<file path="config.mk">
export PLATFORM = ihp-sg13g2
export DESIGN_NAME = sem_peticion
export DESIGN_NICKNAME = d
export VERILOG_FILES = /design/src/rtl/sem_pkg.sv /design/src/rtl/sem_antirrebote.sv /design/src/rtl/sem_peticion.sv
export SDC_FILE = /design/constraint.sdc
export NUM_CORES = 1
export LEC_CHECK = 0
export BUFFER_PORTS_ARGS = -buffer_cell sg13g2_buf_2
export CAP_MARGIN = 20
export CORE_ASPECT_RATIO = 0.75
export CORE_MARGIN = 18
export CORE_UTILIZATION = 50
export CTS_CLUSTER_DIAMETER = 120
export CTS_CLUSTER_SIZE = 8
export DETAILED_ROUTE_END_ITERATION = 7
export PLACE_DENSITY_LB_ADDON = 0.2
export SLEW_MARGIN = 20
export SYNTH_ARGS = -nofsm -noshare
export SYNTH_HDL_FRONTEND = slang
export SYNTH_SLANG_ARGS = --single-unit
</file>
<file path="constraint.sdc">
create_clock -name CLK -period 2 [get_ports CLK]
set_input_delay 0.2 -clock CLK [delete_from_list [all_inputs] [get_ports CLK]]
set_output_delay 0.2 -clock CLK [all_outputs]
set_load 0.05 [all_outputs]
</file>
<file path="src/rtl/sem_pkg.sv">
// Shared definitions for the pedestrian-request front end: FSM states,
// counter width and the default amber start value.
package sem_pkg;

    localparam int SEM_W = 6;
    localparam logic [SEM_W-1:0] SEM_SALTO_DEF = 6'd30;

    typedef enum logic [2:0] {
        REPOSO,
        ESPERA,
        CARGA,
        BLOQUEO,
        FIN
    } sem_pet_t;

endpackage

</file>
<file path="src/rtl/sem_antirrebote.sv">
// Push-button conditioning: two-flop synchroniser, level debouncer and a
// single-cycle pulse when the debounced level goes from released to pressed.
module sem_antirrebote #(
    parameter int DEB_CYCLES = 1_000_000
) (
    input  logic CLK,
    input  logic RST,
    input  logic KEY_n,
    output logic pulsa
);

    localparam int CW = $clog2(DEB_CYCLES + 1);

    logic          sync1;
    logic          sync2;
    logic          estable;
    logic          estable_d;
    logic [CW-1:0] cnt;

    always_ff @(posedge CLK) begin
        if (RST) begin
            sync1     <= 1'b1;
            sync2     <= 1'b1;
            estable   <= 1'b1;
            estable_d <= 1'b1;
            cnt       <= '0;
        end else begin
            sync1     <= KEY_n;
            sync2     <= sync1;
            estable_d <= estable;
            // The level must differ for DEB_CYCLES consecutive cycles to be taken.
            if (sync2 != estable) begin
                if (cnt == CW'(DEB_CYCLES - 1)) begin
                    estable <= sync2;
                    cnt     <= '0;
                end else begin
                    cnt <= cnt + 1'b1;
                end
            end else begin
                cnt <= '0;
            end
        end
    end

    assign pulsa = estable_d & ~estable;

endmodule

</file>
<file path="src/rtl/sem_peticion.sv">
// Pedestrian-request front end: 1 s enable prescaler, car-green timer and the
// request FSM that shortens car green by loading the amber start value.
module sem_peticion
    import sem_pkg::*;
#(
    parameter int               DIV        = 50_000_000,
    parameter int               DEB_CYCLES = 1_000_000,
    parameter int               MIN_VERDE  = 10,
    parameter logic [SEM_W-1:0] SALTO      = SEM_SALTO_DEF
) (
    input  logic             CLK,
    input  logic             RST,
    input  logic             KEY_PEATONn,
    input  logic             Gcars,
    input  logic             Rcars,
    output logic             CLK_ENA,
    output logic             SEM_LOADn,
    output logic [SEM_W-1:0] SEM_P,
    output logic             PETICION
);

    localparam int PRE_W = $clog2(DIV);
    localparam int TV_W  = $clog2(MIN_VERDE + 1);

    logic [PRE_W-1:0] pre;
    logic             pre_tick;
    logic             pulsa;
    logic             verde;
    logic [TV_W-1:0]  t_verde;
    sem_pet_t         est;
    sem_pet_t         nxt;

    sem_antirrebote #(
        .DEB_CYCLES(DEB_CYCLES)
    ) u_antirrebote (
        .CLK  (CLK),
        .RST  (RST),
        .KEY_n(KEY_PEATONn),
        .pulsa(pulsa)
    );

    // pre_tick precedes the registered CLK_ENA by one cycle so a load decided
    // on it lands exactly on the enable cycle.
    assign pre_tick = (pre == PRE_W'(DIV - 2));
    assign verde    = Gcars & ~Rcars;
    assign SEM_P    = SALTO;

    always_ff @(posedge CLK) begin
        if (RST) begin
            pre     <= '0;
            CLK_ENA <= 1'b0;
            t_verde <= '0;
        end else begin
            pre     <= (pre == PRE_W'(DIV - 1)) ? '0 : pre + 1'b1;
            CLK_ENA <= pre_tick;
            if (!verde) begin
                t_verde <= '0;
            end else if (CLK_ENA && (t_verde < TV_W'(MIN_VERDE))) begin
                t_verde <= t_verde + 1'b1;
            end
        end
    end

    always_comb begin
        nxt = est;
        case (est)
            REPOSO:  if (pulsa && verde) nxt = ESPERA;
            ESPERA: begin
                // Natural amber wins over a load decided in the same cycle.
                if (!verde) begin
                    nxt = BLOQUEO;
                end else if (pre_tick && (t_verde >= TV_W'(MIN_VERDE))) begin
                    nxt = CARGA;
                end
            end
            CARGA:   nxt = BLOQUEO;
            BLOQUEO: if (!verde) nxt = FIN;
            FIN:     if (verde) nxt = REPOSO;
            default: nxt = REPOSO;
        endcase
    end

    always_ff @(posedge CLK) begin
        if (RST) begin
            est       <= REPOSO;
            PETICION  <= 1'b0;
            SEM_LOADn <= 1'b1;
        end else begin
            est       <= nxt;
            PETICION  <= (nxt == ESPERA) || (nxt == CARGA) || (nxt == BLOQUEO);
            SEM_LOADn <= (nxt != CARGA);
        end
    end

endmodule

</file>
Yosys cells after proc, flatten, opt, wreduce, memory -nomap -nowiden:

Index checks and enable logic that the tools add are counted.

* muxes and demuxes: 6
* eq/ne operators: 12
* magnitude comparators: 2
* bitwise logic cells: 6
* reductions and logical operators: 10
* $add $sub $neg: 3

Operators with widths (count)
* equality test 26 bit, second input constant: 2
* adder 26 x 1 -> 26 bit, second input constant: 1
* adder 20 x 1 -> 20 bit, second input constant: 1
* equality test 20 bit, second input constant: 1
* 2-to-1 mux 3 bit: 5
* one-hot mux 3 bit (5 select lines): 1
* equality test 3 x 2 -> 1 bit, second input constant: 4
* equality test 3 x 1 -> 1 bit, second input constant: 2
* adder 4 x 1 -> 4 bit, second input constant: 1
* greater-or-equal comparator 4 bit, second input constant: 1
* less-than comparator 4 bit, second input constant: 1
* NOT 1 bit: 4
* OR reduction 2 bit: 2
* equality test 3 bit, second input constant: 1
* logical AND 1 bit: 3
* zero test 3 bit: 1
* inequality test 3 x 2 -> 1 bit, second input constant: 1
* OR reduction 3 bit: 1
* AND 1 bit: 2
* logical OR 1 bit: 2
* AND reduction 2 bit: 1
* inequality test 1 bit: 1

* input port bits: 5
* output and inout port bits: 9
* bits in registers: 60
* logic and storage cells: 50

Longest topological paths before layout:

Gate-level depths: netlist of run 1.

* word-level depth: 8
* mapped depth: 7
* mapped depth without buffers: 5

Modules after synthesis:

From an unflattened synthesis of run 1, not the netlist that was laid out.

* cells, all modules: 308
* area, all modules: 5492.2 um^2

By module, submodules not included
* sem_peticion: area each 3360.2 um^2, seq. area each 1763.6 um^2, cells each 200, instances 1
* sem_antirrebote: area each 2131.9 um^2, seq. area each 1175.7 um^2, cells each 108, instances 1

Least setup slack after synthesis of run 1:

No wires, ideal clock.

* path type: register to register
* from: reg pre[0]
* to: reg pre[15]
* data arrival time: 1.037 ns
* period minus slack after synthesis: 1.158 ns
* stages on the path, launching flop included: 6
* required time: 1.880 ns
* library setup time: 0.120 ns
* path slack: 0.842 ns
* cell sequence: dfrbpq_1 nand3_1 nor4_2 nand4_1 xor2_1 nor2_2

* cells in the longest elaborated chain, start to end: 2
* elaborated cells between the ends (all ways): 3
* classes of those cells: 1 x add/sub; 1 x eq/ne; 1 x reduce/logical

RTL lines
* start, declared: RTL line sem_peticion.sv:25 `logic [PRE_W-1:0] pre;`
* start signal, assigned: RTL line sem_peticion.sv:54 `pre <= (pre == PRE_W'(DIV - 1)) ? '0 : pre + 1'b1;`
* branches (longest 2 deep; another with adder 26 x 1 -> 26 bit)

Several ways; the timed one is not identified.
A chain may end at the register's enable or synchronous reset.

Final worst setup path of run 1:

* from: reg pre[3]
* to: reg pre[15]

Same word-level chain as after synthesis.

==> metrics, run 1 <==
outcome=complete, but fails checks; failing checks=max-fanout violations; Metal4 wire len=about 50 um; critical path arrival=between 1.5 and 2 ns; worst min-delay path startpoint=KEY_PEATONn; Switching Power=between 0.3 and 0.4 mW; Reg2Reg Depth=5; 1st-iter DRT viols=between 50 and 60; Starting Density=0.516; Comb pwr share=0.018; final HPWL from detailed placement=approximately 5.3 mm; final hold violation count=0; Core ar.=approximately 10,000 sq um; All-Layer GR Usage=0.0528; vias in the first global route=~2,100; ratio of cells with drive above 1 in the final layout=0.0761; grt total ovfl=0; H-tree levels=4; PD cells=422 nW/um^2; max-fanout violation count=1; post-route ant nets=0; Internal=2.24 mW; post-route setup TNS=0 ns; drt wl/cell=between 15 and 20 um; maximum VDD drop=~3400 uV; Die Wd=155 um; Avg Cell Area, Syn=around 18 sq um; post-cts sizing count=0; Netlist cell types=31; LEAKAGE=between 200 and 300 nW; hold depth=2; post-synthesis cell count=between 200 and 300; P&R area growth vs syn=15.9%; switch share=0.144; max_slew headroom=0.831; min Tclk post-route=approximately 1.5 ns; area of the die=19,500 sq um; fmax=675 MHz; chip height=approximately 130 um; Hold EP=u_antirrebote.sync1; CTS root buffer=buf_4; Clk network pwr share=0.360; Metal2 WL=roughly 3.6 mm; worst r2r src=pre[3]; crit-path most repeated cell=nand4_1; global-route wire length before repair=11.7 mm; I/O Buffers=7; maxcap violations=0; Vias/cell=~5.2; TritonRoute pass-1 iters=4; # clock sinks=60; fin. max-slew vios=0; worst clock skew=about 0.0036 ns; most frequent cells in the layout=tiehi (64), dfrbpq_1 (60), nor2_1 (57); DR DRC count=0; routability cong.=roughly 0.46; Yosys reg bits=60; worst-margin pin slew=~0.42 ns; Well Taps=0; DR WL Metal3=roughly 3.3 mm; worst r2r dst=pre[15]; I/O pin count=14; Yosys warning total=1; Hold Crit Class=primary input to flip-flop; worst path required time=between 2 and 2.5 ns; Synth Flop Type=dfrbpq_1; most common cell after layout, fill and taps aside=tiehi; endpoints failing setup=0; CP max-delay cell=nand4_1; Cell Chain, Critical Path=nand4_1 -> nor4_2 -> nand4_1 -> xor2_1 -> nor2_2; final instance area=6190 sq um; Tot Pwr=between 2 and 3 mW; via count=slightly below 2,000; CP Max Fanout=7; Reg clk slew, reported paths=~0.030 ns; Max Buffers Root-to-Sink=2; crit end category=flip-flop; num rows=23; initial antenna violation count=0; CTS tree=done; slowest stage delay, CP=0.39 ns; RSZ-0062 raised after global routing=no; R2R setup slack=~0.52 ns; Worst-Skew Late Latency=0.33 ns; postcts setup bufs=0; Synth Cell Area=between 5000 and 6000 sq um; Seq pwr share=0.622; fin nets=around 380; Setup crit start kind=flip-flop; CTS Hold Buffers Added=0; Crit Path Class=flip-flop to flip-flop; n_diodes=0; Post-DP Area=roughly 5800 sq um; Inserted Clock Buffers=17; largest net degree at the start of global routing=17; Tcrit/Tclk final=0.740; Total Wirelength=between 6 and 7 mm; sequential area share after synthesis=0.550
[Yosys cell counts (6+ instances only)]
cell	n	area [sq um]
nor2_1	57	414
nand4_1	13	142
inv_1	12	65.3
nand3_1	13	118
nand2_1	16	116
buf_1	9	65.3
xor2_1	25	363
dfrbpq_1	60	2940
or2_1	6	54.4
xnor2_1	22	319
nor3_1	10	90.7
nor4_1	10	109
[per-layer routing]
layer   part of all wire  up-vias  GRT usage
Metal5                 0        -          0
Metal4            0.0072        0          0
Metal3              0.48       22     0.0937
Metal2              0.51      831      0.120
Metal1                 -     1133          -
[kinds of logic after synthesis]
kind of cell              count (synthesis)  synth area share
xor gates and xnor gates                 47             0.128
muxes                                     1           0.00340
other                                     2           0.00272
buffers and inverters                    26            0.0377
and+or+nand+nor                         154             0.265
AOI/OAI and AO/OA                         7            0.0129
DFF                                      60             0.550
[area by class of cell]
cell class | instances | area [sq um]
inverter | 12 | 65.3
fill | 540 | 4160
tie | 66 | 479
sequential | 60 | 2940
multi-input combinational | 209 | 2190
timing repair buffer | 13 | 107
clock inverter | 4 | 21.8
clock buffer | 17 | 392
[power groups by stage]
| stage | registers [mW] | logic [mW] | clock network (mW) |
|---|---|---|---|
| after floorplan | 1.64 | 0.0416 | 0 |
| after global placement | 1.64 | 0.0449 | 0 |
| after detailed placement | 1.64 | 0.0453 | 0 |
| after CTS | 1.62 | 0.0453 | 0.963 |
| after global routing | 1.62 | 0.0539 | 1.02 |
| final | 1.62 | 0.0474 | 0.942 |
[stage by stage]
step | utilization | cells | setup WS (ns) | hold WS (ns)
2_1_floorplan | - | 361 | 0.842 | 0.261
3_3_place_gp | 0.558 | 360 | 0.572 | 0.269
3_5_place_dp | 0.558 | 360 | 0.538 | 0.274
4_1_cts | 0.598 | 381 | 0.521 | 0.0301
5_1_grt | 0.598 | 381 | 0.385 | 0.0169
6_report | 0.598 | 381 | 0.519 | 0.0408
[worst max path at each step]
stage                start  cells past startpoint      end
floorplan           pre[0]                      5  pre[15]
global placement    pre[3]                      5   est[1]
detailed placement  pre[3]                      5  pre[15]
CTS                 pre[3]                      5  pre[15]
global route        pre[3]                      5  pre[15]
finish              pre[3]                      5  pre[15]
[registers in the layout (all words and copies together) (netlist names), 3 cells and up]
signal	count
u_antirrebote.cnt	20
pre	26
est	3
t_verde	4
[worst max-delay path, delay by kind of cell, from the launching register on]
kind,cells,cell delay (ns)
DFF,1,0.22
and+or+nand+nor,4,1.01
xor gates and xnor gates,1,0.13
No activity file was read; power rests on OpenSTA's default activity.
==> run 2: changes to the inputs <==
==> constraint.sdc (replaced) <==
create_clock -name CLK -period 1.31 [get_ports CLK]
set_input_delay 0.131 -clock CLK [delete_from_list [all_inputs] [get_ports CLK]]
set_output_delay 0.131 -clock CLK [all_outputs]
set_load 0.05 [all_outputs]
==> run 2 against run 1 <==
Effect of this change: the flow still finishes with violations (max-fanout violations); critical path depth grew 1; wire length grew 10%; combinational power grew 65%; global-route usage grew 0.51 points; total power grew 53%; cell area grew 4.1%; first-iteration DRC count grew to 2.8 times the previous value; cell count grew 7.6%; critical path type unchanged; largest cell class unchanged; largest power group unchanged.
==> metrics, run 2 (synthesized netlist as in run 1, its figures left out) <==
max_slew headroom=0.902 (was 0.831); vias in the first global route=2,263 (was 2,116); Max Buffers Root-to-Sink=2 (unchanged); worst r2r src=pre[3] (unchanged); fin. max-slew vios=0 (unchanged); Inserted Clock Buffers=17 (unchanged); worst-margin pin slew=0.246 ns (was 0.424 ns); crit end category=flip-flop (unchanged); hold depth=2 (unchanged); PD cells=620 nW/um^2 (was 422 nW/um^2); Reg2Reg Depth=6 (was 5); CP Max Fanout=7 (unchanged); critical path arrival=1.45 ns (was 1.69 ns); failing checks=max-fanout violations (unchanged); final HPWL from detailed placement=5.56 mm (was 5.27 mm); maximum VDD drop=6940 uV (was 3430 uV); Seq pwr share=0.620 (was 0.622); Metal4 Track Usage GR=0 (unchanged); Hold Crit Class=primary input to flip-flop (unchanged); Internal=3.42 mW (was 2.24 mW); worst min-delay path startpoint=RST (was KEY_PEATONn); Crit Path Class=flip-flop to flip-flop (unchanged); biggest regs=pre (26), u_antirrebote.cnt (20), t_verde (4) (unchanged); n_diodes=0 (unchanged); worst path required time=1.50 ns (was 2.21 ns); I/O Buffers=7 (unchanged); CTS tree=done (unchanged); Well Taps=0 (unchanged); global-route wire length before repair=12.6 mm (was 11.7 mm); initial antenna violation count=0 (unchanged); Comb pwr share=0.020 (was 0.018); chip height=126 um (unchanged); All-Layer GR Usage=0.0579 (was 0.0528); Worst-Skew Late Latency=0.33 ns (about the same); final std cells w/o fill=410 (was 381); Metal2 Track Usage GR=0.137 (was 0.120); outcome=complete, but fails checks (unchanged); max-fanout violation count=1 (unchanged); GR Util Metal3=0.0986 (was 0.0937); worst clock skew=0.00322 ns (was 0.00361 ns); hold_ws=0.0151 ns (was 0.0408 ns); fmax=796 MHz (was 675 MHz); Starting Density=0.516 (unchanged); Tot Pwr=4.00 mW (was 2.61 mW); # clock sinks=60 (unchanged); P&R area growth vs syn=20.7% (was 15.9%); worst setup path start=pre[3] (unchanged); grt peak-use layer=Metal2 (unchanged); num rows=23 (unchanged); Die Wd=155 um (unchanged); worst r2r dst=est[1] (was pre[15]); I/O pin count=14 (unchanged); Hold EP=u_antirrebote.estable_d (was u_antirrebote.sync1); most frequent cells in the layout=tiehi (64), nor2_1 (57), dfrbpq_1 (56) (was tiehi (64), dfrbpq_1 (60), nor2_1 (57)); Metal2 WL=4.04 mm (was 3.56 mm); Metal4 wire len=78 um (was 50 um); Total Wirelength=7.64 mm (was 6.92 mm); grt total ovfl=0 (unchanged); routability cong.=0.455 (unchanged); DR DRC count=0 (unchanged); min Tclk post-route=1.26 ns (was 1.48 ns); Filler cells=535 (was 540); maxcap violations=0 (unchanged); largest net degree at the start of global routing=17 (unchanged); ratio of cells with drive above 1 in the final layout=0.102 (was 0.0761); max FFs per register=26 (unchanged); fin nets=413 (was 384); Post-Route Utilization=0.623 (was 0.598); multi-input combinational cell area=2190 sq um (unchanged); RSZ-0062 raised after global routing=yes (was no); Clk network pwr share=0.360 (about the same); 1st-iter DRT viols=154 (was 55); drt wl/cell=18.6 um (was 18.2 um); LEAKAGE=271 nW (was 285 nW); area of the die=19,500 sq um (unchanged); DR WL Metal3=3.51 mm (was 3.31 mm); switch share=0.145 (was 0.144); Setup crit start kind=flip-flop (unchanged); Placed Cells incl. Taps=376 (was 360); most common cell after layout, fill and taps aside=tiehi (unchanged); Switching Power=0.580 mW (was 0.377 mW); endpoints failing setup=0 (unchanged); Reg clk slew, reported paths=0.03 ns (about the same); post-route ant nets=0 (unchanged); via count=2,130 (was 1,986); H-tree levels=4 (unchanged); R2R setup slack=0.05 ns (was 0.52 ns); TritonRoute pass-1 iters=4 (unchanged); final hold violation count=0 (unchanged); Tcrit/Tclk final=0.959 (was 0.740); Vias/cell=5.20 (was 5.21); CTS root buffer=buf_4 (unchanged); Core ar.=10,300 sq um (unchanged); Reg area=2950 sq um (was 2940 sq um); Reg with most FFs=pre (unchanged)
## run 2: cell types whose count changed in the layout (fill, tap and decap cells not counted)
cell / before / now
dfrbpq_2: 0 / 4
dfrbpq_1: 60 / 56
buf_1: 6 / 25
buf_4: 1 / 3
buf_2: 7 / 14
dlygate4sd3_1: 0 / 1
## run 2: power by group through the flow
stage	Combinational [mW]	Clock, mW	Sequential, mW
CTS	0.0747	1.48	2.48
floorplan	0.0635	0	2.50
finish	0.0783	1.44	2.48
global route	0.0894	1.56	2.48
global placement	0.0721	0	2.50
detailed placement	0.0726	0	2.50
## run 2: final cells by class
| type | count | area share |
|---|---|---|
| multi-input cells | 209 | 0.339 |
| repair buffers | 42 | 0.0549 |
| inverters | 12 | 0.0101 |
| flip-flops and latches | 60 | 0.457 |
| tie cells | 66 | 0.0743 |
| clock buffers | 17 | 0.0608 |
| clock inverters | 4 | 0.00338 |
## run 2: repair_timing
| action | CTS | global route |
|---|---|---|
| gates resized for setup | 0 | 7 |
| setup endpoints to repair | 0 | 32 |
| endpoints found under the hold margin | 1 | 0 |
| hold buffers | 1 | 0 |
| setup buffers | 0 | 12 |
## run 2: worst max-delay path, stage by stage (launching register included)
cell,delay (ns)
dfrbpq_2,0.20
nand4_1,0.14
buf_2,0.15
or4_1,0.24
nor4_2,0.18
nor3_1,0.08
nor4_1,0.14
## run 2: worst max path at each step
stage	depth (start not counted)	to	slack, ns
finish	6	est[1]	0.05
detailed placement	6	u_antirrebote.cnt[17]	0.07
global route	6	est[1]	-0.03
CTS	6	u_antirrebote.cnt[17]	0.06
global placement	6	u_antirrebote.cnt[19]	0.06
floorplan	5	pre[15]	0.15
## run 2: metal layers
layer	up-vias	part of all wire
Metal5	-	0.0016
Metal4	2	0.010
Metal3	23	0.46
Metal2	913	0.53
Metal1	1192	-
## run 2: through the flow
step	TNS, ns	worst slack, ns	instance area, sq um
2_1_floorplan	0	0.152	5810
3_3_place_gp	0	0.0647	5900
3_5_place_dp	0	0.0653	5900
4_1_cts	0	0.0610	6330
5_1_grt	-0.0292	-0.0256	6440
6_report	0	0.0535	6440
==> run 3: changes to the inputs <==
--- a/config.mk
+++ b/config.mk
@@ -7,7 +7,7 @@
 export LEC_CHECK = 0
 export BUFFER_PORTS_ARGS = -buffer_cell sg13g2_buf_2
 export CAP_MARGIN = 20
-export CORE_ASPECT_RATIO = 0.75
+export CORE_ASPECT_RATIO = 0.6
 export CORE_MARGIN = 18
 export CORE_UTILIZATION = 50
 export CTS_CLUSTER_DIAMETER = 120
==> run 3 against run 2 <==
Effect of this change: register-to-register slack about the same; sequential cell count unchanged; clock skew up 0.0016 ns; critical path type unchanged; critical endpoint is now pre[20]; the flow still finishes with violations (max-fanout violations); cell count up 0.49%.
==> metrics, run 3 (synthesized netlist as in run 1, its figures left out) <==
final HPWL from detailed placement=5.29 mm (was 5.56 mm); Starting Density=0.531 (was 0.516); CP max-delay cell=dfrbpq_2 (was or4_1); I/O Buffers=7 (unchanged); Comb pwr share=0.021 (was 0.020); grt total ovfl=0 (unchanged); worst path required time=1.52 ns (was 1.50 ns); max_slew headroom=0.907 (was 0.902); routability cong.=0.476 (was 0.455); CTS root buffer=buf_4 (unchanged); endpoints failing setup=0 (unchanged); H-tree levels=4 (unchanged); largest net degree at the start of global routing=17 (unchanged); Metal2 WL=3.27 mm (was 4.04 mm); Tcrit/Tclk final=0.960 (was 0.959); switch share=0.144 (was 0.145); min Tclk post-route=1.26 ns (about the same); crit end category=flip-flop (unchanged); maximum VDD drop=5360 uV (was 6940 uV); PD cells=613 nW/um^2 (was 620 nW/um^2); final std cells w/o fill=412 (was 410); crit-path most repeated cell=nor4_1; Placed Cells incl. Taps=380 (was 376); chip height=116 um (was 126 um); area of the die=19,700 sq um (was 19,500 sq um); drt wl/cell=17.3 um (was 18.6 um); outcome=complete, but fails checks (unchanged); maxcap violations=0 (unchanged); P&R area growth vs syn=22.0% (was 20.7%); failing checks=max-fanout violations (unchanged); fmax=795 MHz (was 796 MHz); Well Taps=0 (unchanged); n_diodes=0 (unchanged); via count=2,107 (was 2,130); vias in the first global route=2,267 (was 2,263); max-fanout violation count=1 (unchanged); DR WL Metal3=3.79 mm (was 3.51 mm); worst clock skew=0.00486 ns (was 0.00322 ns); 1st-iter DRT viols=71 (was 154); slowest stage delay, CP=0.20 ns (was 0.24 ns); Metal4 wire len=63 um (was 78 um); critical path arrival=1.47 ns (was 1.45 ns); Crit Path Class=flip-flop to flip-flop (unchanged); Reg clk slew, reported paths=0.03 ns (about the same); Reg area=2940 sq um (was 2950 sq um); DR DRC count=0 (unchanged); Setup crit start kind=flip-flop (unchanged); worst-margin pin slew=0.234 ns (was 0.246 ns); Cell Chain, Critical Path=buf_1 -> nor4_1 -> nand2_1 -> nor4_1 -> a21o_2 -> buf_4 -> nor2_1 (was nand4_1 -> buf_2 -> or4_1 -> nor4_2 -> nor3_1 -> nor4_1); initial antenna violation count=0 (unchanged); DR top layer=Metal4 (was Metal5); post-route ant nets=0 (unchanged); I/O pin count=14 (unchanged); Worst-Skew Late Latency=0.32 ns (was 0.33 ns); multi-input combinational cell area=2200 sq um (was 2190 sq um); Core ar.=10,100 sq um (was 10,300 sq um); Die Wd=169 um (was 155 um); CP Max Fanout=7 (unchanged); CTS tree=done (unchanged); Max Buffers Root-to-Sink=2 (unchanged); Reg with most FFs=pre (unchanged); fin nets=415 (was 413); biggest regs=pre (26), u_antirrebote.cnt (20), t_verde (4) (unchanged); max FFs per register=26 (unchanged); Bufs and invs on worst path=2 (was 1); ratio of cells with drive above 1 in the final layout=0.117 (was 0.102); Vias/cell=5.11 (was 5.20); LEAKAGE=252 nW (was 271 nW); Seq pwr share=0.620 (about the same); RSZ-0062 raised after global routing=yes (unchanged); Inserted Clock Buffers=17 (unchanged); num rows=20 (was 23); TritonRoute pass-1 iters=4 (unchanged); Filler cells=497 (was 535); Internal=3.42 mW (about the same); Switching Power=0.575 mW (was 0.580 mW); CP top delay family=simple AND/OR/NAND/NOR gates (unchanged); All-Layer GR Usage=0.0534 (was 0.0579); Clk network pwr share=0.359 (was 0.360); Final WS setup=0.0524 ns (was 0.0535 ns); Post-Route Utilization=0.649 (was 0.623); Total Wirelength=7.13 mm (was 7.64 mm); Hold Crit Class=primary input to flip-flop (unchanged); dpl ws=-0.0104 ns (was 0.0653 ns); global-route wire length before repair=12.0 mm (was 12.6 mm); final hold violation count=0 (unchanged); # clock sinks=60 (unchanged); most common cell after layout, fill and taps aside=tiehi (unchanged); fin. max-slew vios=0 (unchanged); most frequent cells in the layout=tiehi (64), dfrbpq_1 (58), nor2_1 (57) (was tiehi (64), nor2_1 (57), dfrbpq_1 (56))
run 3: cell types whose count changed in the layout (fill, tap and decap cells not counted), sizes merged:
cell	change
buf	+2
run 3: worst reg2reg max path, stage by stage, from the launching register on:
cell	delay, ns
dfrbpq_2	0.20
buf_1	0.08
nor4_1	0.18
nand2_1	0.12
nor4_1	0.20
a21o_2	0.20
buf_4	0.12
nor2_1	0.04
run 3: final timing paths:
check | end | slack, ns | depth (start not counted) | from
max | pre[20] | 0.05 | 7 | pre[8]
min | u_antirrebote.cnt[5] | 0.03 | 3 | RST
max reg2reg | pre[20] | 0.05 | 7 | pre[8]
min reg2reg | u_antirrebote.sync2 | 0.28 | 1 | u_antirrebote.sync1
run 3: metal layers:
layer / vias to the layer above / global-route usage
Metal1: 1198 / -
Metal2: 891 / 0.101
Metal3: 18 / 0.110
Metal4: 0 / 0
Metal5: - / 0
run 3: final cells by class:
type / instances / area share
timing repair buffer: 44 / 0.0640
sequential: 60 / 0.451
clock inverter: 4 / 0.00334
clock buffer: 17 / 0.0601
tie: 66 / 0.0735
inverter: 12 / 0.0100
multi-input combinational: 209 / 0.338
run 3: through the flow:
stage          setup TNS (ns)  power [mW]  hold slack [ns]  instance area, sq um
2_1_floorplan               0        2.56            0.192                  5810
3_3_place_gp                0        2.58            0.271                  5950
3_5_place_dp          -0.0404        2.58            0.273                  5950
4_1_cts                     0        4.02           0.0197                  6380
5_1_grt                -0.160        4.12          0.00601                  6520
6_report                    0        4.00           0.0310                  6520
run 3: power by group through the flow:
stage | logic, mW | registers [mW] | clock network (mW)
floorplan | 0.0635 | 2.50 | 0
finish | 0.0856 | 2.48 | 1.43
CTS | 0.0811 | 2.48 | 1.47
global placement | 0.0789 | 2.50 | 0
detailed placement | 0.0788 | 2.50 | 0
global route | 0.0967 | 2.48 | 1.55
run 3: repair_timing:
| action | in CTS | in global routing |
|---|---|---|
| setup buffers | 0 | 10 |
| pin swaps | 0 | 11 |
| gates resized for setup | 1 | 14 |
| hold buffers | 1 | 0 |
| hold endpoints to repair | 1 | 0 |
| setup endpoints to repair | 8 | 32 |
| gates cloned | 0 | 0 |
